This design was run with modified .lib files in place of the original ASAP7 PDK's. Gate delays, capacitances and power were changed (see the excerpt below), so these are not the results of the original ASAP7. The PDK's .lef, .gds and wire RC files are unchanged.

### src/rtl/cpu_pkg.sv
// cpu_pkg: shared flag indices, flag width and CCR reset value
package cpu_pkg;
  localparam int FLAG_Z = 0;
  localparam int FLAG_N = 1;
  localparam int FLAG_C = 2;
  localparam int FLAG_V = 3;
  localparam int FLAGS_W = 4;
  localparam logic [FLAGS_W-1:0] CCR_RST = 4'b0000;
endpackage

### src/rtl/ccr_shadow_stack.sv
// ccr_shadow_stack: flag LIFO (push/pop/din -> dout top, depth, full, empty); push+pop keeps the stack, full push and empty pop are ignored
module ccr_shadow_stack
  import cpu_pkg::*;
#(
  parameter int SHADOW_DEPTH = 2,
  parameter int DEPTH_W = 2
) (
  input  logic               clk,
  input  logic               rst,
  input  logic               push,
  input  logic               pop,
  input  logic [FLAGS_W-1:0] din,
  output logic [FLAGS_W-1:0] dout,
  output logic [DEPTH_W-1:0] depth,
  output logic               full,
  output logic               empty
);
  logic [FLAGS_W-1:0] mem [2**DEPTH_W];
  always_comb begin
    full = depth == DEPTH_W'(SHADOW_DEPTH);
    empty = depth == '0;
    dout = mem[depth - DEPTH_W'(1)];
  end
  always_ff @(posedge clk) begin
    if (rst) begin
      depth <= '0;
      for (int i = 0; i < 2**DEPTH_W; i++) mem[i] <= CCR_RST;
    end else if (push && !pop && !full) begin
      mem[depth] <= din;
      depth <= depth + DEPTH_W'(1);
    end else if (pop && !push && !empty) begin
      depth <= depth - DEPTH_W'(1);
    end
  end
endmodule

### src/rtl/ccr_unit.sv
// ccr_unit: condition code register (flag enables, alu_flags, jump clears, int_save/rti_restore -> flags_out, shadow_depth, sticky ovf_err/unf_err)
module ccr_unit
  import cpu_pkg::*;
#(
  parameter int SHADOW_DEPTH = 2,
  parameter int DEPTH_W = 2
) (
  input  logic               clk,
  input  logic               rst,
  input  logic               z_en,
  input  logic               n_en,
  input  logic               c_en,
  input  logic               v_en,
  input  logic [FLAGS_W-1:0] alu_flags,
  input  logic               jz_taken,
  input  logic               jn_taken,
  input  logic               jc_taken,
  input  logic               int_save,
  input  logic               rti_restore,
  output logic [FLAGS_W-1:0] flags_out,
  output logic [DEPTH_W-1:0] shadow_depth,
  output logic               ovf_err,
  output logic               unf_err
);
  logic [FLAGS_W-1:0] en, clr, upd, top;
  logic full, empty;
  always_comb begin
    en = {v_en, c_en, n_en, z_en};
    clr = '0;
    clr[FLAG_Z] = jz_taken;
    clr[FLAG_N] = jn_taken;
    clr[FLAG_C] = jc_taken;
    upd = ((en & alu_flags) | (~en & flags_out)) & ~clr;
  end
  ccr_shadow_stack #(.SHADOW_DEPTH(SHADOW_DEPTH), .DEPTH_W(DEPTH_W)) u_stack (
    .clk(clk),
    .rst(rst),
    .push(int_save),
    .pop(rti_restore),
    .din(upd),
    .dout(top),
    .depth(shadow_depth),
    .full(full),
    .empty(empty)
  );
  always_ff @(posedge clk) begin
    if (rst) begin
      flags_out <= CCR_RST;
      ovf_err <= 1'b0;
      unf_err <= 1'b0;
    end else begin
      flags_out <= rti_restore ? (empty ? CCR_RST : top) : upd;
      unf_err <= unf_err | (rti_restore & empty);
      ovf_err <= ovf_err | (int_save & ~rti_restore & full);
    end
  end
endmodule

### config.mk
export PLATFORM = asap7
export DESIGN_NAME = ccr_unit
export DESIGN_NICKNAME = d
export VERILOG_FILES = /design/src/rtl/cpu_pkg.sv /design/src/rtl/ccr_shadow_stack.sv /design/src/rtl/ccr_unit.sv
export SDC_FILE = /design/constraint.sdc
export NUM_CORES = 1
export LEC_CHECK = 0
export BUFFER_PORTS_ARGS = -buffer_cell BUFx2_ASAP7_75t_R
export CAP_MARGIN = 20
export CORE_UTILIZATION = 55
export CORNER = WC
export DETAILED_ROUTE_END_ITERATION = 10
export GPL_TIMING_DRIVEN = 1
export PLACE_DENSITY = 0.8
export SLEW_MARGIN = 25
export SYNTH_ARGS = -nofsm -noshare
export SYNTH_HDL_FRONTEND = slang
export SYNTH_HIERARCHICAL = 1
export SYNTH_MINIMUM_KEEP_SIZE = 0
export SYNTH_SLANG_ARGS = --single-unit
export WC_NLDM_LIB_FILES = /design/modified/asap7sc7p5t_AO_RVT_SS_nldm_211120.lib /design/modified/asap7sc7p5t_INVBUF_RVT_SS_nldm_220122.lib /design/modified/asap7sc7p5t_OA_RVT_SS_nldm_211120.lib /design/modified/asap7sc7p5t_SIMPLE_RVT_SS_nldm_211120.lib /design/modified/asap7sc7p5t_SEQ_RVT_SS_nldm_220123.lib
### constraint.sdc
# times in ps, capacitances in fF
create_clock -name clk -period 700 [get_ports clk]
set_clock_uncertainty 10 [all_clocks]
set_input_delay 105 -clock clk [delete_from_list [all_inputs] [get_ports clk]]
set_output_delay 105 -clock clk [all_outputs]
set_load 0.5 [all_outputs]
### asap7_excerpts/config.mk
# Some lines of asap7/config.mk
# A value set with ?= is a default, which the design's own settings replace.
export DONT_USE_CELLS          = *x1p*_ASAP7* *xp*_ASAP7*
export DONT_USE_CELLS          += SDF* ICG*
export PLACE_DENSITY ?= 0.60
export MIN_ROUTING_LAYER       ?= M2
export MIN_CLK_ROUTING_LAYER   ?= M4
export MAX_ROUTING_LAYER       ?= M7
### asap7_excerpts/tech.lef
# Some lines of asap7/lef/asap7_tech_1x_201209.lef
LAYER M2
  TYPE ROUTING ;
  DIRECTION HORIZONTAL ;
  WIDTH 0.018 ;
  PITCH 0.045 0.036 ;
END M2
LAYER M3
  TYPE ROUTING ;
  DIRECTION VERTICAL ;
  PITCH 0.036 ;
  WIDTH 0.018 ;
END M3
LAYER M4
  TYPE ROUTING ;
  DIRECTION HORIZONTAL ;
  PITCH 0.048 ;
  WIDTH 0.024 ;
END M4
LAYER M5
  TYPE ROUTING ;
  DIRECTION VERTICAL ;
  PITCH 0.048 ;
  WIDTH 0.024 ;
END M5
LAYER M6
  TYPE ROUTING ;
  DIRECTION HORIZONTAL ;
  PITCH 0.064 ;
  WIDTH 0.032 ;
END M6
LAYER M7
  TYPE ROUTING ;
  DIRECTION VERTICAL ;
  PITCH 0.064 ;
  WIDTH 0.032 ;
  TYPE ROUTING ;
  DIRECTION VERTICAL ;
END M7
# Some lines of asap7/lef/asap7sc7p5t_28_R_1x_220121a.lef
SITE asap7sc7p5t
  CLASS CORE ;
  SIZE 0.054 BY 0.270 ;
END asap7sc7p5t
### asap7_excerpts/setRC.tcl
# Some lines of asap7/setRC.tcl
# kohm/um and fF/um, for estimates until the routed wires are extracted.
set_layer_rc -layer M2 -resistance 4.62311E-02 -capacitance 1.84542E-01
set_layer_rc -layer M3 -resistance 3.63251E-02 -capacitance 1.53955E-01
set_layer_rc -layer M4 -resistance 2.03083E-02 -capacitance 1.89434E-01
set_layer_rc -layer M5 -resistance 1.93005E-02 -capacitance 1.71593E-01
set_layer_rc -layer M6 -resistance 1.18619E-02 -capacitance 1.76146E-01
set_layer_rc -layer M7 -resistance 1.25311E-02 -capacitance 1.47030E-01
set_wire_rc -signal -resistance 3.23151E-02 -capacitance 1.73323E-01
set_wire_rc -clock -resistance 5.13971E-02 -capacitance 1.44549E-01
### asap7_excerpts/modified/cells.lib
/* Modified .lib (not the original ASAP7 values) */
/* An excerpt, not the whole library; the values are the modified ones that the flow read. It holds,
   for a selection of cell families, the type with the most instances after synthesis of the first
   run. It also covers part of the worst setup path after synthesis of the first run. Delay tables
   are given for some arcs of that path, cut to the rows and columns near its slews and loads. Where
   several tables fit an arc's edges, the slowest sets its delay; tables that set no delay on this
   path are left out. Further tables are examples, with their first few index points only. Units and
   nominal conditions, the same in each file, are given once. Other cells, attributes and tables are
   omitted. */
/* /design/modified/asap7sc7p5t_AO_RVT_SS_nldm_211120.lib (modified) */
library (asap7sc7p5t_AO_RVT_SS_nldm_211120) {
  delay_model : table_lookup;
  capacitive_load_unit (1,ff);
  leakage_power_unit : "1pW";
  time_unit : "1ps";
  voltage_unit : "1V";
  nom_voltage : 0.63;
  lu_table_template (delay_template_7x7_x1) {
    variable_1 : input_net_transition;
    variable_2 : total_output_net_capacitance;
  }
  cell (AO21x1_ASAP7_75t_R) {
    area : 0.08748;
    leakage_power () {
      value : 973.298;
    }
    pin (Y) {
      direction : output;
      function : "(A1 * A2) + (B)";
      timing () {
        related_pin : "B";
        timing_sense : positive_unate;
        timing_type : combinational;
        when : "(!A1 * A2)";
        cell_rise (delay_template_7x7_x1) {
          index_1 ("5, 10, 20");
          index_2 ("0.72, 1.44");
          values ( \
            "24.3713, 30.5112", \
            "26.6372, 32.7474", \
            "31.0045, 37.1092" \
          );
        }
      }
    }
    pin (A1) {
      direction : input;
      capacitance : 0.411605;
    }
    pin (A2) {
      direction : input;
      capacitance : 0.422602;
    }
    pin (B) {
      direction : input;
      capacitance : 0.423313;
    }
  }
}
/* /design/modified/asap7sc7p5t_INVBUF_RVT_SS_nldm_220122.lib (modified) */
library (asap7sc7p5t_INVBUF_RVT_SS_nldm_211120) {
  lu_table_template (delay_template_7x7_x1) {
    variable_1 : input_net_transition;
    variable_2 : total_output_net_capacitance;
  }
  power_lut_template (power_template_7x7_x1) {
    variable_1 : input_transition_time;
    variable_2 : total_output_net_capacitance;
  }
  cell (BUFx3_ASAP7_75t_R) {
    area : 0.08748;
    pin (Y) {
      direction : output;
      function : "A";
      timing () {
        related_pin : "A";
        timing_sense : positive_unate;
        timing_type : combinational;
        cell_fall (delay_template_7x7_x1) {
          index_1 ("40, 80, 160");
          index_2 ("2.88, 5.76, 11.52");
          values ( \
            "62.6251, 71.422, 86.9167", \
            "79.5469, 88.729, 104.57", \
            "101.56, 111.624, 127.884" \
          );
        }
      }
    }
    pin (A) {
      direction : input;
      capacitance : 0.44078;
    }
  }
  cell (BUFx6f_ASAP7_75t_R) {
    area : 0.1458;
    leakage_power () {
      value : 2715.7;
    }
    pin (Y) {
      direction : output;
      function : "A";
      internal_power () {
        related_pin : "A";
        rise_power (power_template_7x7_x1) {
          index_1 ("5, 10");
          index_2 ("2.88, 5.76");
          values ( \
            "0.354066, 0.369135", \
            "0.34992, 0.364684" \
          );
        }
      }
    }
    pin (A) {
      direction : input;
      capacitance : 0.83943;
    }
  }
  cell (INVx1_ASAP7_75t_R) {
    area : 0.04374;
    leakage_power () {
      value : 572.798;
    }
    pin (Y) {
      direction : output;
      function : "!A";
      timing () {
        related_pin : "A";
        timing_sense : negative_unate;
        timing_type : combinational;
        cell_fall (delay_template_7x7_x1) {
          index_1 ("10, 20, 40");
          index_2 ("0.72, 1.44, 2.88");
          values ( \
            "13.552, 18.1913, 27.6904", \
            "17.9838, 23.3053, 32.7492", \
            "24.2499, 31.7702, 43.0977" \
          );
        }
      }
      internal_power () {
        related_pin : "A";
        rise_power (power_template_7x7_x1) {
          index_1 ("5, 10");
          index_2 ("0.72, 1.44, 2.88");
          values ( \
            "0.150529, 0.152853, 0.154505", \
            "0.146226, 0.149538, 0.151486" \
          );
        }
      }
    }
    pin (A) {
      direction : input;
      capacitance : 0.434075;
    }
  }
}
/* /design/modified/asap7sc7p5t_OA_RVT_SS_nldm_211120.lib (modified) */
library (asap7sc7p5t_OA_RVT_SS_nldm_211120) {
  lu_table_template (delay_template_7x7_x1) {
    variable_1 : input_net_transition;
    variable_2 : total_output_net_capacitance;
  }
  cell (OA211x2_ASAP7_75t_R) {
    area : 0.11664;
    leakage_power () {
      value : 1257.04;
    }
    pin (Y) {
      direction : output;
      function : "(A1 * B * C) + (A2 * B * C)";
    }
    pin (A1) {
      direction : input;
      capacitance : 0.38464;
    }
    pin (A2) {
      direction : input;
      capacitance : 0.409193;
    }
    pin (B) {
      direction : input;
      capacitance : 0.310201;
    }
    pin (C) {
      direction : input;
      capacitance : 0.318883;
    }
  }
  cell (OAI21x1_ASAP7_75t_R) {
    area : 0.11664;
    pin (Y) {
      direction : output;
      function : "(!A1 * !A2) + (!B)";
      timing () {
        related_pin : "B";
        timing_sense : negative_unate;
        timing_type : combinational;
        when : "(!A1 * A2)";
        cell_rise (delay_template_7x7_x1) {
          index_1 ("20, 40");
          index_2 ("0.72, 1.44");
          values ( \
            "15.6211, 19.1572", \
            "20.6204, 25.5591" \
          );
        }
      }
    }
    pin (A1) {
      direction : input;
      capacitance : 0.874004;
    }
    pin (A2) {
      direction : input;
      capacitance : 0.743212;
    }
    pin (B) {
      direction : input;
      capacitance : 0.992426;
    }
  }
}
/* /design/modified/asap7sc7p5t_SIMPLE_RVT_SS_nldm_211120.lib (modified) */
library (asap7sc7p5t_SIMPLE_RVT_SS_nldm_211120) {
  lu_table_template (delay_template_7x7_x1) {
    variable_1 : input_net_transition;
    variable_2 : total_output_net_capacitance;
  }
  cell (AND2x2_ASAP7_75t_R) {
    area : 0.08748;
    leakage_power () {
      value : 903.384;
    }
    pin (Y) {
      direction : output;
      function : "(A * B)";
      timing () {
        related_pin : "A";
        timing_sense : positive_unate;
        timing_type : combinational;
        cell_rise (delay_template_7x7_x1) {
          index_1 ("5, 10, 20");
          index_2 ("1.44, 2.88");
          values ( \
            "32.0147, 38.434", \
            "33.628, 40.0441", \
            "36.5918, 42.9879" \
          );
        }
      }
    }
    pin (A) {
      direction : input;
      capacitance : 0.344572;
    }
    pin (B) {
      direction : input;
      capacitance : 0.377599;
    }
  }
  cell (NAND2x1_ASAP7_75t_R) {
    area : 0.08748;
    leakage_power () {
      value : 683.333;
    }
    pin (Y) {
      direction : output;
      function : "(!A) + (!B)";
      timing () {
        related_pin : "B";
        timing_sense : negative_unate;
        timing_type : combinational;
        cell_rise (delay_template_7x7_x1) {
          index_1 ("20, 40, 80");
          index_2 ("0.72, 1.44");
          values ( \
            "18.7764, 23.8821", \
            "24.7229, 31.4448", \
            "32.9272, 42.0641" \
          );
        }
      }
    }
    pin (A) {
      direction : input;
      capacitance : 0.749168;
    }
    pin (B) {
      direction : input;
      capacitance : 0.7488;
    }
  }
  cell (NOR2x1_ASAP7_75t_R) {
    area : 0.08748;
    leakage_power () {
      value : 797.993;
    }
    pin (Y) {
      direction : output;
      function : "(!A * !B)";
      timing () {
        related_pin : "A";
        timing_sense : negative_unate;
        timing_type : combinational;
        cell_rise (delay_template_7x7_x1) {
          index_1 ("5, 10");
          index_2 ("0.72, 1.44, 2.88");
          values ( \
            "22.451, 29.9376, 44.7475", \
            "25.0786, 32.6209, 47.4916" \
          );
        }
      }
    }
    pin (A) {
      direction : input;
      capacitance : 0.723958;
    }
    pin (B) {
      direction : input;
      capacitance : 0.735854;
    }
  }
  cell (OR3x1_ASAP7_75t_R) {
    area : 0.08748;
    leakage_power () {
      value : 564.818;
    }
    pin (Y) {
      direction : output;
      function : "(A) + (B) + (C)";
    }
    pin (A) {
      direction : input;
      capacitance : 0.455819;
    }
    pin (B) {
      direction : input;
      capacitance : 0.424049;
    }
    pin (C) {
      direction : input;
      capacitance : 0.424482;
    }
  }
  cell (OR4x1_ASAP7_75t_R) {
    area : 0.10206;
    pin (Y) {
      direction : output;
      function : "(A) + (B) + (C) + (D)";
      timing () {
        related_pin : "C";
        timing_sense : positive_unate;
        timing_type : combinational;
        cell_fall (delay_template_7x7_x1) {
          index_1 ("5, 10, 20");
          index_2 ("0.72, 1.44");
          values ( \
            "63.6468, 70.8582", \
            "64.7881, 71.9863", \
            "66.9187, 74.1087" \
          );
        }
      }
    }
    pin (A) {
      direction : input;
      capacitance : 0.45981;
    }
    pin (B) {
      direction : input;
      capacitance : 0.4232;
    }
    pin (C) {
      direction : input;
      capacitance : 0.419858;
    }
    pin (D) {
      direction : input;
      capacitance : 0.435705;
    }
  }
}
/* /design/modified/asap7sc7p5t_SEQ_RVT_SS_nldm_220123.lib (modified) */
library (asap7sc7p5t_SEQ_RVT_SS_nldm_220123) {
  lu_table_template (delay_template_7x7) {
    variable_1 : input_net_transition;
    variable_2 : total_output_net_capacitance;
  }
  power_lut_template (passive_power_template_7x1) {
    variable_1 : input_transition_time;
  }
  cell (DFFHQNx1_ASAP7_75t_R) {
    area : 0.2916;
    leakage_power () {
      value : 1196.33;
    }
    pin (QN) {
      direction : output;
      function : "IQN";
      timing () {
        related_pin : "CLK";
        timing_sense : non_unate;
        timing_type : rising_edge;
        cell_fall (delay_template_7x7) {
          index_1 ("5, 10");
          index_2 ("1.44, 2.88, 5.76");
          values ( \
            "116.65, 136.397, 165.147", \
            "119.381, 139.148, 167.906" \
          );
        }
      }
    }
    pin (CLK) {
      direction : input;
      capacitance : 0.415373;
      internal_power () {
        when : "(!D * !QN)";
        fall_power (passive_power_template_7x1) {
          index_1 ("5, 10");
          values ( \
            "0.500945, 0.498611" \
          );
        }
      }
    }
    pin (D) {
      direction : input;
      capacitance : 0.487995;
    }
    ff (IQN,IQNN) {
      clocked_on : "CLK";
      next_state : "!D";
    }
  }
}
# results with the modified .lib
Word level (Yosys, flattened, before mapping)
Memories as Yosys holds them, arrays and structs flattened.
Cells that the tools add are included.

storage, ports and cells
  bits in registers = 8
  RAM bits = 16
  bits of input ports = 15
  word-level logic and storage cells = 43
  memories = 1

operators by class
  add/subtract/negate cells = 2
  equal/unequal tests = 1
  muxes and demuxes = 12
  bitwise operators = 12
  reduce and logical (&&, ||, !) cells = 11

memories
  name         words  bits a word  rd ports  clocked after memory_dff  write ports  line                    source
  u_stack.mem  4      4            1         0                         4            ccr_shadow_stack.sv:18  logic [FLAGS_W-1:0] mem [2**DEPTH_W];

operator list
  cell                 number
  $and 4x4->4          3
  $mux 4               3
  $mux 1               6
  $mux 2               3
  $logic_and 1x1->1    4
  $logic_not 1->1      4
  $not 3->4            1
  $not 4->4            1
  $or 4x4->4           1
  $reduce_or 4->1      1
  $and 1x1->1          3
  $add 2x1->2 const B  1
  $eq 2x2->1 const B   1
  $logic_not 2->1      1
  $or 1x1->1           2
  $reduce_bool 2->1    1
  $sub 2x1->2 const B  1
  $not 1->1            1

Longest topological paths before layout
Gate-level depths: netlist of the first run.

  depth in word-level cells = 8
  mapped depth = 8

Hierarchy
Netlist of the first run, hierarchy kept.

by module, submodules not included
  module            times used  cells each  area each (um^2)  seq. area each (um^2)
  ccr_shadow_stack  1           98          11.591            4.082
  ccr_unit          1           47          5.176             1.750

Least setup slack after synthesis of the first run
OpenSTA, ideal clock, no wires.

  path kind = register to register
  start point = register u_stack.depth[1]
  end point = register flags_out[1]
  arrival = 454.0 ps
  data required time = 644.8 ps
  slack = 190.8 ps
  stages on the path, launching flop included = 9
  period minus slack after synthesis = 509.2 ps
  cell sequence = DFFHQNx1 -> BUFx3 -> NAND2x1 -> OA211x2 -> AO21x1 -> BUFx3 -> INVx1 -> OR4x1 -> OAI21x1

between the ends
  word-level cells in the longest chain between the ends = 4

RTL lines
  element                 line                    source
  start, declared         ccr_shadow_stack.sv:14  output logic [DEPTH_W-1:0] depth,
  start signal, assigned  ccr_shadow_stack.sv:30  depth <= depth + DEPTH_W'(1);
  start signal, assigned  ccr_shadow_stack.sv:32  depth <= depth - DEPTH_W'(1);
  $sub 2x1->2             ccr_shadow_stack.sv:22  dout = mem[depth - DEPTH_W'(1)];
  $mem_v2 4x4             --
  net top[1]              ccr_unit.sv:25          logic [FLAGS_W-1:0] en, clr, upd, top;
  $mux 4 (2 in a row)     ccr_unit.sv:52          flags_out <= rti_restore ? (empty ? CCR_RST : top) : upd;
  end signal, assigned    ccr_unit.sv:52
  end, declared           ccr_unit.sv:20          output logic [FLAGS_W-1:0] flags_out,

The timed path passes the listed nets, and every way through them passes these cells.
A chain may end at the register's enable or synchronous reset.

Worst setup path in the final report of the first run
  start point = register u_stack.depth[1]
  end point = output shadow_depth[1]

RTL lines
  element        line            source
  end, declared  ccr_unit.sv:21  output logic [DEPTH_W-1:0] shadow_depth,

No word-level cell between the ends.

The excerpt's cells in the synthesized netlist of the first run
cells by type
  library cell      number  total area (um^2)
  INVx1             28      1.225
  DFFHQNx1          20      5.832
  AO21x1            10      0.875
  BUFx6f            9       1.312
  NAND2x1           8       0.700
  NOR2x1            7       0.612
  AND2x2            6       0.525
  BUFx3             6       0.525
  OA211x2           5       0.583
  OAI21x1           4       0.467
  OR3x1             4       0.350
  OR4x1             3       0.306
  other types (10)  35      3.455
  all cells         145     16.767

Worst setup path after synthesis of the first run, arc by arc
OpenSTA, ideal clock, no wires.

launch
  path kind = register to register
  launch clock arrival = 0.0 ps

arcs
  library cell  pins       edge in and out  slew at the input (ps)  load capacitance (fF)  cell delay (ps)
  DFFHQNx1      CLK -> QN  rise -> fall     0.0                     2.78                   132.3
  BUFx3         A -> Y     fall -> fall     81.5                    5.80                   89.3
  NAND2x1       B -> Y     fall -> rise     44.9                    0.31                   21.7
  OA211x2       B -> Y     rise -> rise     28.2                    0.42                   48.1
  AO21x1        B -> Y     rise -> rise     19.3                    0.44                   28.3
  BUFx3         A -> Y     rise -> rise     17.3                    0.43                   36.5
  INVx1         A -> Y     rise -> fall     14.4                    0.42                   13.4
  OR4x1         C -> Y     fall -> fall     11.8                    0.99                   67.9
  OAI21x1       B -> Y     fall -> rise     28.8                    0.49                   16.5

end of the path
  arrival = 454.0 ps
  data required time = 644.8 ps
  slack = 190.8 ps

# results with the modified .lib
==> results summary, run 1 <==
The flow ran to the end, and the final reports show no timing, DRC or antenna violations. The number of max-cap violations came out at 0. The multi-input logic area came out at 7.22 um2.

The worst path needs 579 ps of the cycle, external delays included. The global routing usage summed across all routing layers came out at 5.85%. The number of failing setup endpoints in the final timing report came out at 0. The count of final hold-check violations came to 0. The worst hold slack came out at 19.2 ps. Summing every instance area after synthesis gives 16.8 um2. In this run the power density over the cells is 2710 nW/um2.

After clock tree synthesis, the clock-pin slew on the worst setup and hold paths is 73 ps. The number of nets at the end of the flow came out at 164. Leaving out fill and tap cells, the most frequent cells in the layout are INVx1_ASAP7_75t_R, BUFx2_ASAP7_75t_R, DFFHQNx1_ASAP7_75t_R, AO21x1_ASAP7_75t_R. STA classifies the critical path startpoint as a flop. The area fraction of the dominant cell type after synthesis is 34.8%. From bottom edge to top edge, the die measures 7.52 um.

The critical path is of the reg2out type. The number of core rows came out at 20. The insertion delay of the later-clocked pin in the worst-skew pair came out at 104 ps. Setup repair after global routing left no endpoint under its margin.

The average instance area after synthesis came out at 0.116 um2. Data on the critical path is required at its endpoint by 585 ps. The number of iterations in the first detailed-routing pass came out at 2.

Once detail routing completed, the nets flagged for antenna violations numbered 0. The net count after synthesis is 160. The maximum number of pins on one net before global-route repair is 14.

The via count of the first global-routing pass came out at 1,073. The die covers 56.6 um2. The filler cell count came out at 161.

The TritonCTS clock tree is done. The worst setup path is captured at a primary output. In this run, the number of DRC markers left after iteration 0 of detailed routing was 32. The maximum ir drop on the vdd rail is 1.44 mV. The number of gates resized after CTS was 0.

The count of warnings emitted by yosys is 33. The share of the cycle needed by the critical path after routing came out at 82.6%. The total of buffers placed on input and output ports is 22. The worst pin sits at a relative slew slack of 31.8%. The via density per instance is 6.24. The share of the Yosys chip area taken by registers is 34.8%. The largest fanout of any net on the critical path came out at 13.

The area growth from synthesis to layout came out at 3.39%. The post-synthesis instance total is 145. The library cell used most frequently in the layout, excluding fill and tap cells, is INVx1_ASAP7_75t_R.

The leakage power summed over all cells came out at 111 nW. The final core utilization came out at 58.9%. Summing all placed instances gives a cell area of 17.1 um2.

The number of CTS-inserted buffers came out at 3. In this run the clock root is driven by a BUFx2_ASAP7_75t_R. The boundary pin count is 23. The number of flip-flops and latches in the synthesized netlist came out at 20. The region available for standard cell placement spans 29.5 um2. The combined flip-flop and latch cell area came out at 5.83 um2. Yosys attributes the largest share of cell area to DFFHQNx1_ASAP7_75t_R, BUFx6f_ASAP7_75t_R, INVx1_ASAP7_75t_R. The H-tree level count came out at 1. The die width came out at 7.52 um.

The initial cell density of the core is 56.9%. The HPWL after detailed placement is 207 um. Tracing the worst setup path back leads to its startpoint at u_stack/depth[1]. The number of different library cells used by synthesis comes to 22. For this run, the number of standard cells in the final layout without fillers is 187. CTS saw 20 sinks.

The post-layout instance area is 17.3 um2. In this run, post-CTS hold repair placed 0 buffers. The final-layout setup total negative slack is 0 ps. Timing would allow up to 1.73 GHz. The routed wirelength normalized by instance count is 1.37 um. The most critical setup path has its endpoint at shadow_depth[1].

The worst reg2reg path startpoint is u_stack/depth[0]. The number of pins exceeding their max-slew limit in the final report is 0. The detailed-route DRC error count is 0.

In this run, placement finished with an instance count of 184. Before CTS, the worst setup slack after placement is 202 ps. The post-detailed-routing wire length is 256 um.

The class of the tightest hold or removal check is in2reg. The number of setup buffers added after CTS is 0. The library cell with the largest summed area after synthesis is DFFHQNx1_ASAP7_75t_R.

The final worst slack is 121 ps. The transition time at the pin with the least slew margin came out at 218 ps. The proportion of layout cells with a drive suffix above 1 came out at 27.9%. The repair_antennas step left the layout with diodes totalling 0. The congestion estimate from routability-driven global placement came to 0.487.

The worst reg-to-reg path cell count is 6. The first global-routing pass estimated 443 um of wire. For the worst setup path, the data arrival time is 464 ps. The register-to-register setup slack is 181 ps. For this block, the via count after detailed routing is 1,167.

The overall power of the completed layout came out at 0.0470 mW. The clock passes through at most 2 buffers. The remaining global-route overflow is 0. In this run the critical register-to-register path is captured at flags_out[0].
[power by group]
group	switching, mW	internal (mW)
clock network	0.00683	0.00310
registers	0.000455	0.0302
logic	0.00310	0.00326
total	0.0104	0.0365
[sequential cells by signal (all words and copies together), names as in the netlist]
register and count:
flags_out 4, ovf_err 1, u_stack/depth 2, u_stack/mem 12, unf_err 1
[worst max-delay path: stages (launching register included)]
cell                  delay, ps
DFFHQNx1_ASAP7_75t_R        228
INVx3_ASAP7_75t_R            59
BUFx2_ASAP7_75t_R            72
[area by class of cell]
type	instances	area share, %
Clock buffer	3	1.26
Sequential cell	20	33.6
Timing Repair Buffer	22	9.25
Inverter	29	7.49
Multi-Input combinational cell	73	41.6
Tap cell	40	6.73
[metal layers]
| metal | share of wire [%] | vias to the layer above | routed length, um | global-route usage, % |
|---|---|---|---|---|
| M1 | - | 469 | - | - |
| M2 | 34 | 579 | 87 | 12.8 |
| M3 | 49 | 99 | 126 | 11.9 |
| M4 | 11 | 20 | 28 | 1.29 |
| M5 | 5.9 | 0 | 15 | 2.64 |
| M6 | 0 | 0 | 0 | 0 |
| M7 | 0 | - | 0 | 0 |
[cells in the mapped netlist]
master and instances:
DFFHQNx1_ASAP7_75t_R 20, OR4x1_ASAP7_75t_R 3, AO21x1_ASAP7_75t_R 10, BUFx3_ASAP7_75t_R 6, AND3x1_ASAP7_75t_R 6, AO32x1_ASAP7_75t_R 8, OR5x1_ASAP7_75t_R 1, NAND2x1_ASAP7_75t_R 8
AOI21x1_ASAP7_75t_R 4, BUFx2_ASAP7_75t_R 8, OA211x2_ASAP7_75t_R 5, AND2x2_ASAP7_75t_R 6, AO22x1_ASAP7_75t_R 1, OR3x1_ASAP7_75t_R 4, AND5x1_ASAP7_75t_R 1, OAI21x1_ASAP7_75t_R 4
INVx3_ASAP7_75t_R 1, NOR2x1_ASAP7_75t_R 7, INVx1_ASAP7_75t_R 28, OA21x2_ASAP7_75t_R 4, BUFx6f_ASAP7_75t_R 9, AND4x1_ASAP7_75t_R 1
[how the worst min path moves through the flow]
stage / endpoint / cells after the start / from
2_1_floorplan: u_stack/depth[0] / 1 / rst
3_5_place_dp: u_stack/mem[0][2] / 2 / u_stack/mem[0][2]
5_1_grt: flags_out[2] / 3 / jc_taken
4_1_cts: flags_out[2] / 3 / jc_taken
3_3_place_gp: u_stack/mem[0][1] / 2 / u_stack/mem[0][1]
6_report: flags_out[2] / 3 / jc_taken
[logic make-up (layout without fill, tap and decap cells)]
kind of cell / count (synthesis) / count (layout) / share of synthesized area, %
buffers and inverters: 52 / 54 / 22.2
AND/OR/NAND/NOR: 37 / 37 / 20.0
AO/OA/AOI/OAI: 36 / 36 / 23.0
flip-flops: 20 / 20 / 34.8
(Power assumes the default switching activity.)
==> run 2, diff against run 1 <==
ABC_AREA = 1   (was default)
CORE_UTILIZATION = 56   (was 55)
clock period = 580 ps   (was 700 ps; I/O delays follow)
# results with the modified .lib
==> run 2 against run 1 <==
Total power is 37% higher. Clock power is 38% higher. First-iteration DRC count is 78% lower. Final cell count is 19% higher. Core utilization is 7.7 points higher. Sequential power is 24% higher. Register-to-register slack worse by 150 ps. Synthesized cell count is 6.2% higher. Final area is 25% higher. Combinational power is 97% higher. Largest power group unchanged.
==> results summary, run 2 <==
The worst slew margin relative to its limit is 45.9% (was 31.8%). The detailed-route DRC error count came to 0 (unchanged). The global routing usage summed across all routing layers came out at 6.62% (was 5.85%). The detailed-route via count came out at 1,209 (was 1,167). The critical path launch point type is a flop (unchanged). The wire length on M3 was 148 um (was 126 um). The leakage power summed over all cells is 146 nW (was 111 nW). The number of failing setup endpoints in the final timing report came to 0 (unchanged). The initial cell density of the core came out at 57.8% (was 56.9%). The power share of the combinational group was 19.7% (was 13.7%).

The area of the core came out at 32.5 um2 (was 29.5 um2). The floorplan die height came out at 7.79 um (was 7.52 um). The proportion of synthesized chip area in sequential cells is 31.1% (was 34.8%).

The global-route wire length before repair is 505 um (was 443 um). The net switching power figure came out at 0.0171 mW (was 0.0104 mW). The most common library cell in the layout ignoring fill and taps was INVx1_ASAP7_75t_R (unchanged). The routed wirelength normalized by instance count came to 1.32 um (was 1.37 um). The arrival time reported for the critical path endpoint came to 631 ps (was 464 ps). The clock-pin slew on the worst setup and hold paths is 79 ps (was 73 ps).

Most frequent cells in the layout: INVx1_ASAP7_75t_R, BUFx2_ASAP7_75t_R, NAND2x1_ASAP7_75t_R, DFFHQNx1_ASAP7_75t_R, NAND3x1_ASAP7_75t_R (was INVx1_ASAP7_75t_R, BUFx2_ASAP7_75t_R, DFFHQNx1_ASAP7_75t_R, AO21x1_ASAP7_75t_R). Commonest cells post-synth: INVx1_ASAP7_75t_R, NAND2x1_ASAP7_75t_R, DFFHQNx1_ASAP7_75t_R, NAND3x1_ASAP7_75t_R, AOI21x1_ASAP7_75t_R (was INVx1_ASAP7_75t_R, DFFHQNx1_ASAP7_75t_R, AO21x1_ASAP7_75t_R, BUFx6f_ASAP7_75t_R). The transition time at the pin with the least slew margin is 173 ps (was 218 ps). The post-detailed-routing wire length is 295 um (was 256 um). The part of the total power dissipated in sequential elements is 59.0% (was 65.2%). The net count after synthesis came out at 169 (was 160). Status: finished, final reports clean (unchanged). The proportion of synthesized flip-flops having asynchronous set or reset came out at 0% (unchanged). The most frequent cell after synthesis was INVx1_ASAP7_75t_R (unchanged). The area enclosed by the die boundary came out at 60.6 um2 (was 56.6 um2). The total of buffers placed on input and output ports came out at 22 (unchanged). The kind of critical path is reg2reg (was reg2out).

The switching portion of total power is 26.5% (was 22.1%). The number of diodes came out at 0 (unchanged). The maximum number of pins on one net before global-route repair came out at 12 (was 14). The number of flip-flops under the largest register name is 12 (unchanged). The register ranked first by flip-flop count is u_stack/mem (unchanged). The filler cell count is 182 (was 161). The maximum ir drop on the vdd rail was 2.14 mV (was 1.44 mV).

The boundary pin count came out at 23 (unchanged). The final antenna-violating net count came out at 0 (unchanged). The final core utilization came out at 66.6% (was 58.9%). The power per cell area came out at 2980 nW/um2 (was 2710 nW/um2). The insertion delay of the later-clocked pin in the worst-skew pair was 108 ps (was 104 ps). Top cells by area, synth: DFFHQNx1_ASAP7_75t_R, NAND2x1_ASAP7_75t_R, NAND3x1_ASAP7_75t_R (was DFFHQNx1_ASAP7_75t_R, BUFx6f_ASAP7_75t_R, INVx1_ASAP7_75t_R). The remaining global-route overflow came out at 0 (unchanged). The count of final hold-check violations is 0 (unchanged). The number of iterations in the first detailed-routing pass is 2 (unchanged). The number of clock sinks is 20 (unchanged). The maximum achievable frequency came out at 1.82 GHz. The share of total power in the clock network came out at 21.3% (was 21.1%).

The overall power of the completed layout is 0.0645 mW (was 0.0470 mW). The class of the tightest hold or removal check was in2reg (unchanged). The required arrival time at the worst endpoint came out at 661 ps (was 585 ps).

The die width came out at 7.79 um (was 7.52 um). The via count of the first global-routing pass came out at 1,256 (was 1,073). The number of pins exceeding their max-slew limit in the final report was 0 (unchanged). The final period demand of the worst path is 550 ps.

The cell area after synthesis came out at 18.8 um2 (was 16.8 um2). The number of nets at the end of the flow is 197 (was 164). The M2 wire length is 112 um (was 87 um). The library cell used as clock root buffer is BUFx2_ASAP7_75t_R (unchanged). The M4 wire length came out at 23 um (was 28 um). The uppermost metal layer occupied by signal nets was M5 (unchanged). The pre-CTS worst setup slack is 89.0 ps (was 202 ps).

The library cell with the largest summed area after synthesis is DFFHQNx1_ASAP7_75t_R (unchanged). The unique cell type count in the Yosys netlist was 22 (unchanged). The placer congestion estimate is 0.474 (was 0.487).

The number of flip-flops and latches in the synthesized netlist is 20 (unchanged). The via density per instance was 5.42 (was 6.24). The proportion of layout cells with a drive suffix above 1 came out at 28.7% (was 27.9%). The post-synthesis instance total is 154 (was 145). The area growth from synthesis to layout is 15.2% (was 3.39%).

Largest registers ranked by flip-flop count: u_stack/mem (12), flags_out (4), u_stack/depth (2) (unchanged). The total internal power came out at 0.0472 mW (was 0.0365 mW). The final worst slack came out at 29.7 ps (was 121 ps). The TritonCTS clock tree is done (unchanged). The non-filler instance count after layout is 223 (was 187).

The most frequently used flop master after synthesis is DFFHQNx1_ASAP7_75t_R (unchanged). The detailed placement HPWL came out at 245 um (was 207 um). The first-iteration detailed-routing DRC count is 7 (was 32). The total instance count after detailed placement is 214 (was 184). The H-tree level count was 1 (unchanged). The average instance area after synthesis was 0.122 um2 (was 0.116 um2). The final-layout setup total negative slack is 0 ps (unchanged).

The number of core rows came to 21 (was 20). The number of buffers between clock root and the deepest sink came out at 2 (unchanged). The number of CTS-inserted buffers is 3 (unchanged). The number of max-cap violations is 0 (unchanged). The capturing element type of the critical path is a flop (was primary output). Unrepaired setup endpoints after global routing: no (unchanged). The share of the cycle needed by the critical path after routing came out at 94.9%. The area fraction of the dominant cell type after synthesis is 31.1% (was 34.8%).

The largest fanout of any net on the critical path is 7 (was 13). The count of warnings emitted by yosys came to 33 (unchanged).
==> run 2: power groups by stage <==
stage | Clock, mW | Combinational (mW) | Sequential [mW]
final | 0.0137 | 0.0127 | 0.0380
after global routing | 0.0148 | 0.0134 | 0.0382
after CTS | 0.0140 | 0.0127 | 0.0381
after detailed placement | 0 | 0.0124 | 0.0395
after global placement | 0 | 0.0122 | 0.0395
after floorplan | 0 | 0.0105 | 0.0390
==> run 2: metal layers <==
layer	GRT usage (%)	vias up
M4	2.10	14
M6	0	0
M7	0	-
M2	12.5	620
M1	-	521
M3	15.0	54
M5	2.47	0
==> run 2: kinds of logic (layout without fill, tap and decap cells) <==
group	Yosys count	in the layout	synth area share, %
flip-flops	20	20	31.1
buffers and inverters	49	76	16.3
AO/OA/AOI/OAI	29	29	19.1
AND/OR/NAND/NOR	56	56	33.5
==> run 2: final cells by class <==
class                      instances  area (um2)  area share [%]
timing repair buffer              28        2.11            9.78
clock buffer                       3       0.219            1.01
multi-input combinational         85        9.87            45.7
sequential                        20        5.83            27.0
clock inverter                     1      0.0583           0.270
inverter                          44        2.29            10.6
tap                               42        1.22            5.67
==> run 2: worst max-delay path, cell delays in order (launching register included) <==
cell	delay (ps)
DFFHQNx1_ASAP7_75t_R	205
INVx8_ASAP7_75t_R	46
NAND2x1_ASAP7_75t_R	42
OA22x2_ASAP7_75t_R	63
OAI21x1_ASAP7_75t_R	15
INVx1_ASAP7_75t_R	22
OR3x1_ASAP7_75t_R	51
AOI21x1_ASAP7_75t_R	22
BUFx2_ASAP7_75t_R	55
==> run 2: worst paths after layout <==
path | cells past startpoint | from | slack (ps) | to
worst min-delay path | 3 | rti_restore | 7 | unf_err
worst max-delay path | 8 | u_stack/depth[0] | 30 | flags_out[2]
worst max register to register | 8 | u_stack/depth[0] | 30 | flags_out[2]
worst min register to register | 1 | unf_err | 101 | unf_err
==> run 2: what timing repair did <==
action                                  in CTS  in global routing
gates resized for setup                      0                  0
endpoints found under the setup margin       0                  0
hold endpoints to repair                     6                  1
setup buffers                                0                  0
hold buffers                                 4                  1
==> run 2: per-stage QoR <==
stage | cell area, um2 | hold WS, ps
CTS | 21.5 | 0.278
global route | 21.6 | 1.26
global placement | 21.0 | 104
detailed placement | 21.0 | 104
finish | 21.6 | 6.55
floorplan | 18.7 | 83.6
==> run 3, diff against run 2 <==
RECOVER_POWER = 50   (was default)
# results with the modified .lib
==> run 3 against run 2 <==
Via count is the same. Wire length stayed put. Total power is essentially flat. Combinational power about the same. Critical path depth unchanged. First-iteration DRC count did not move. Global-route usage stayed put. Worst setup slack is the same. Register-to-register slack barely moved. Critical endpoint unchanged. Largest power group unchanged. Highest routed layer unchanged.
==> results summary, run 3 (synthesized netlist as in run 2, its figures left out) <==
The library cell contributing the largest single delay on the critical path was DFFHQNx1_ASAP7_75t_R (unchanged). The required arrival time at the worst endpoint came to 661 ps (about the same). The transition time at the pin with the least slew margin is 173 ps (unchanged). The worst reg-to-reg path cell count is 8 (unchanged). The floorplan die height is 7.79 um (unchanged). The total of hold buffers inserted after clock tree synthesis came out at 4 (unchanged). Unrepaired setup endpoints after global routing: no (unchanged). The most common library cell in the layout ignoring fill and taps is INVx1_ASAP7_75t_R (unchanged).

The detailed-route DRC error count is 0 (unchanged). The cell family contributing the most delay on the critical path is flip-flops (unchanged). The detailed-route via count came to 1,209 (unchanged). The proportion of layout cells with a drive suffix above 1 came to 28.2% (was 28.7%). The number of instances on the worst hold path is 3 (unchanged). The TritonCTS clock tree is done (unchanged). The global-route wire length before repair is 505 um (unchanged).

The register-to-register setup slack is 30 ps (about the same). The number of setup buffers added after CTS is 0 (unchanged). The library cell used as clock root buffer is BUFx2_ASAP7_75t_R (unchanged). The number of flip-flops under the largest register name is 12 (unchanged). The number of max-cap violations came out at 0 (unchanged). The global routing usage summed across all routing layers is 6.62% (unchanged). Status: finished, final reports clean (unchanged). The worst reg2reg path startpoint was u_stack/depth[0] (unchanged). The area growth from synthesis to layout is 15.2% (about the same). The buffering stage count on the worst path with inverters included came out at 3 (unchanged). The number of buffers between clock root and the deepest sink came out at 2 (unchanged). The post-cts gate resize count is 0 (unchanged). The maximum achievable frequency is 1.82 GHz (unchanged). The clock-pin slew on the worst setup and hold paths is 79 ps (about the same). The leakage power summed over all cells is 146 nW (about the same).

The detailed placement HPWL came out at 245 um (unchanged). The beginning of the worst hold path is rti_restore (unchanged). The first-iteration detailed-routing DRC count is 7 (unchanged).

The initial cell density of the core is 57.8% (unchanged). The area of the core is 32.5 um2 (unchanged). The maximum ir drop on the vdd rail came out at 2.14 mV (about the same). The post-detailed-routing wire length is 295 um (unchanged). The number of core rows came out at 21 (unchanged). The class of the tightest hold or removal check is in2reg (unchanged). The number of nets at the end of the flow came out at 197 (unchanged). The worst slew margin relative to its limit is 45.9% (unchanged). The number of iterations in the first detailed-routing pass came out at 2 (unchanged). The register ranked first by flip-flop count is u_stack/mem (unchanged). The number of diodes is 0 (unchanged).

The kind of critical path is reg2reg (unchanged). The final-layout setup total negative slack came out at 0 ps (unchanged). The number of failing setup endpoints in the final timing report came out at 0 (unchanged). The remaining global-route overflow came to 0 (unchanged). The via count of the first global-routing pass is 1,256 (unchanged). The count of final hold-check violations came out at 0 (unchanged). The maximum number of pins on one net before global-route repair is 12 (unchanged).

The number of pins exceeding their max-slew limit in the final report came to 0 (unchanged). The H-tree level count is 1 (unchanged). The boundary pin count is 23 (unchanged).

The biggest cell delay along the critical path is 205 ps (about the same). The power per cell area came out at 2980 nW/um2 (about the same). The insertion delay of the later-clocked pin in the worst-skew pair is 108 ps (about the same). The arrival time reported for the critical path endpoint came out at 631 ps (about the same). The die width is 7.79 um (unchanged). The number of clock sinks is 20 (unchanged).

The final antenna-violating net count came out at 0 (unchanged). The routed wirelength normalized by instance count is 1.32 um (unchanged). The endpoint of the most critical register-to-register path is flags_out[2] (unchanged). The critical path launch point type is a flop (unchanged).

The capturing element type of the critical path is a flop (unchanged). The via density per instance is 5.42 (unchanged). Largest registers ranked by flip-flop count: u_stack/mem (12), flags_out (4), u_stack/depth (2) (unchanged). The terminating pin of the worst hold path is unf_err (unchanged). The share of the cycle needed by the critical path after routing came out at 94.9% (unchanged).

The area enclosed by the die boundary is 60.6 um2 (unchanged). The worst hold slack came out at 6.55 ps (unchanged). The placer congestion estimate is 0.474 (unchanged). Most frequent cells in the layout: INVx1_ASAP7_75t_R, BUFx2_ASAP7_75t_R, NAND2x1_ASAP7_75t_R, DFFHQNx1_ASAP7_75t_R, NAND3x1_ASAP7_75t_R (unchanged). The final period demand of the worst path came out at 550 ps (unchanged). The total of buffers placed on input and output ports came out at 22 (unchanged).

Cells along the critical path: INVx8, NAND2x1, OA22x2, OAI21x1, INVx1, OR3x1, AOI21x1, BUFx2 (unchanged). The largest fanout of any net on the critical path came out at 7 (unchanged). The number of CTS-inserted buffers came to 3 (unchanged).
-- run 3: cell count changes in the layout (fill, tap and decap cells not counted) --
| cell | previous run | this run |
|---|---|---|
| INVx2_ASAP7_75t_R | 5 | 4 |
| INVx1_ASAP7_75t_R | 36 | 37 |
-- run 3: stage by stage --
| step | instances | setup WS [ps] | area, um2 | total power, mW | utilization [%] |
|---|---|---|---|---|---|
| floorplan | 154 | 111 | 18.7 | 0.0495 | - |
| finish | 223 | 29.7 | 21.6 | 0.0644 | 66.5 |
| detailed placement | 214 | 89.0 | 21.0 | 0.0519 | 64.6 |
| global placement | 214 | 96.8 | 21.0 | 0.0517 | 64.6 |
| CTS | 222 | 33.9 | 21.5 | 0.0648 | 66.4 |
| global route | 223 | 9.64 | 21.6 | 0.0664 | 66.5 |
-- run 3: tightest hold or removal path: stages --
cell,delay (ps)
BUFx2_ASAP7_75t_R,48
NAND2x1_ASAP7_75t_R,24
AOI21x1_ASAP7_75t_R,18
-- run 3: layout make-up --
class                      count  area [um2]
timing repair buffer          28        2.11
clock inverter                 1      0.0583
fill                         182        10.9
sequential                    20        5.83
clock buffer                   3       0.219
inverter                      44        2.27
multi-input combinational     85        9.87
tap                           42        1.22
-- run 3: worst max-delay path by stage --
stage	startpoint	to	slack [ps]	depth (start not counted)
6_report	u_stack/depth[0]	flags_out[2]	30	8
4_1_cts	u_stack/depth[0]	flags_out[2]	34	5
5_1_grt	u_stack/depth[0]	flags_out[2]	10	5
3_5_place_dp	u_stack/depth[0]	flags_out[0]	89	7
3_3_place_gp	u_stack/depth[0]	flags_out[0]	97	7
2_1_floorplan	u_stack/depth[0]	flags_out[3]	111	9
-- run 3: power breakdown --
part | leakage, nW | total [mW] | switching (mW) | internal, mW
Clock | 1.93 | 0.0137 | 0.00933 | 0.00437
Combinational | 124 | 0.0127 | 0.00680 | 0.00577
Sequential | 19.6 | 0.0380 | 0.000962 | 0.0371
-- run 3: per-layer routing --
metal,GRT usage (%),up-vias,wire (um)
M1,-,521,-
M2,12.5,620,112
M3,15.0,54,148
M4,2.10,14,23
M5,2.47,0,10
M6,0,0,0
M7,0,-,0
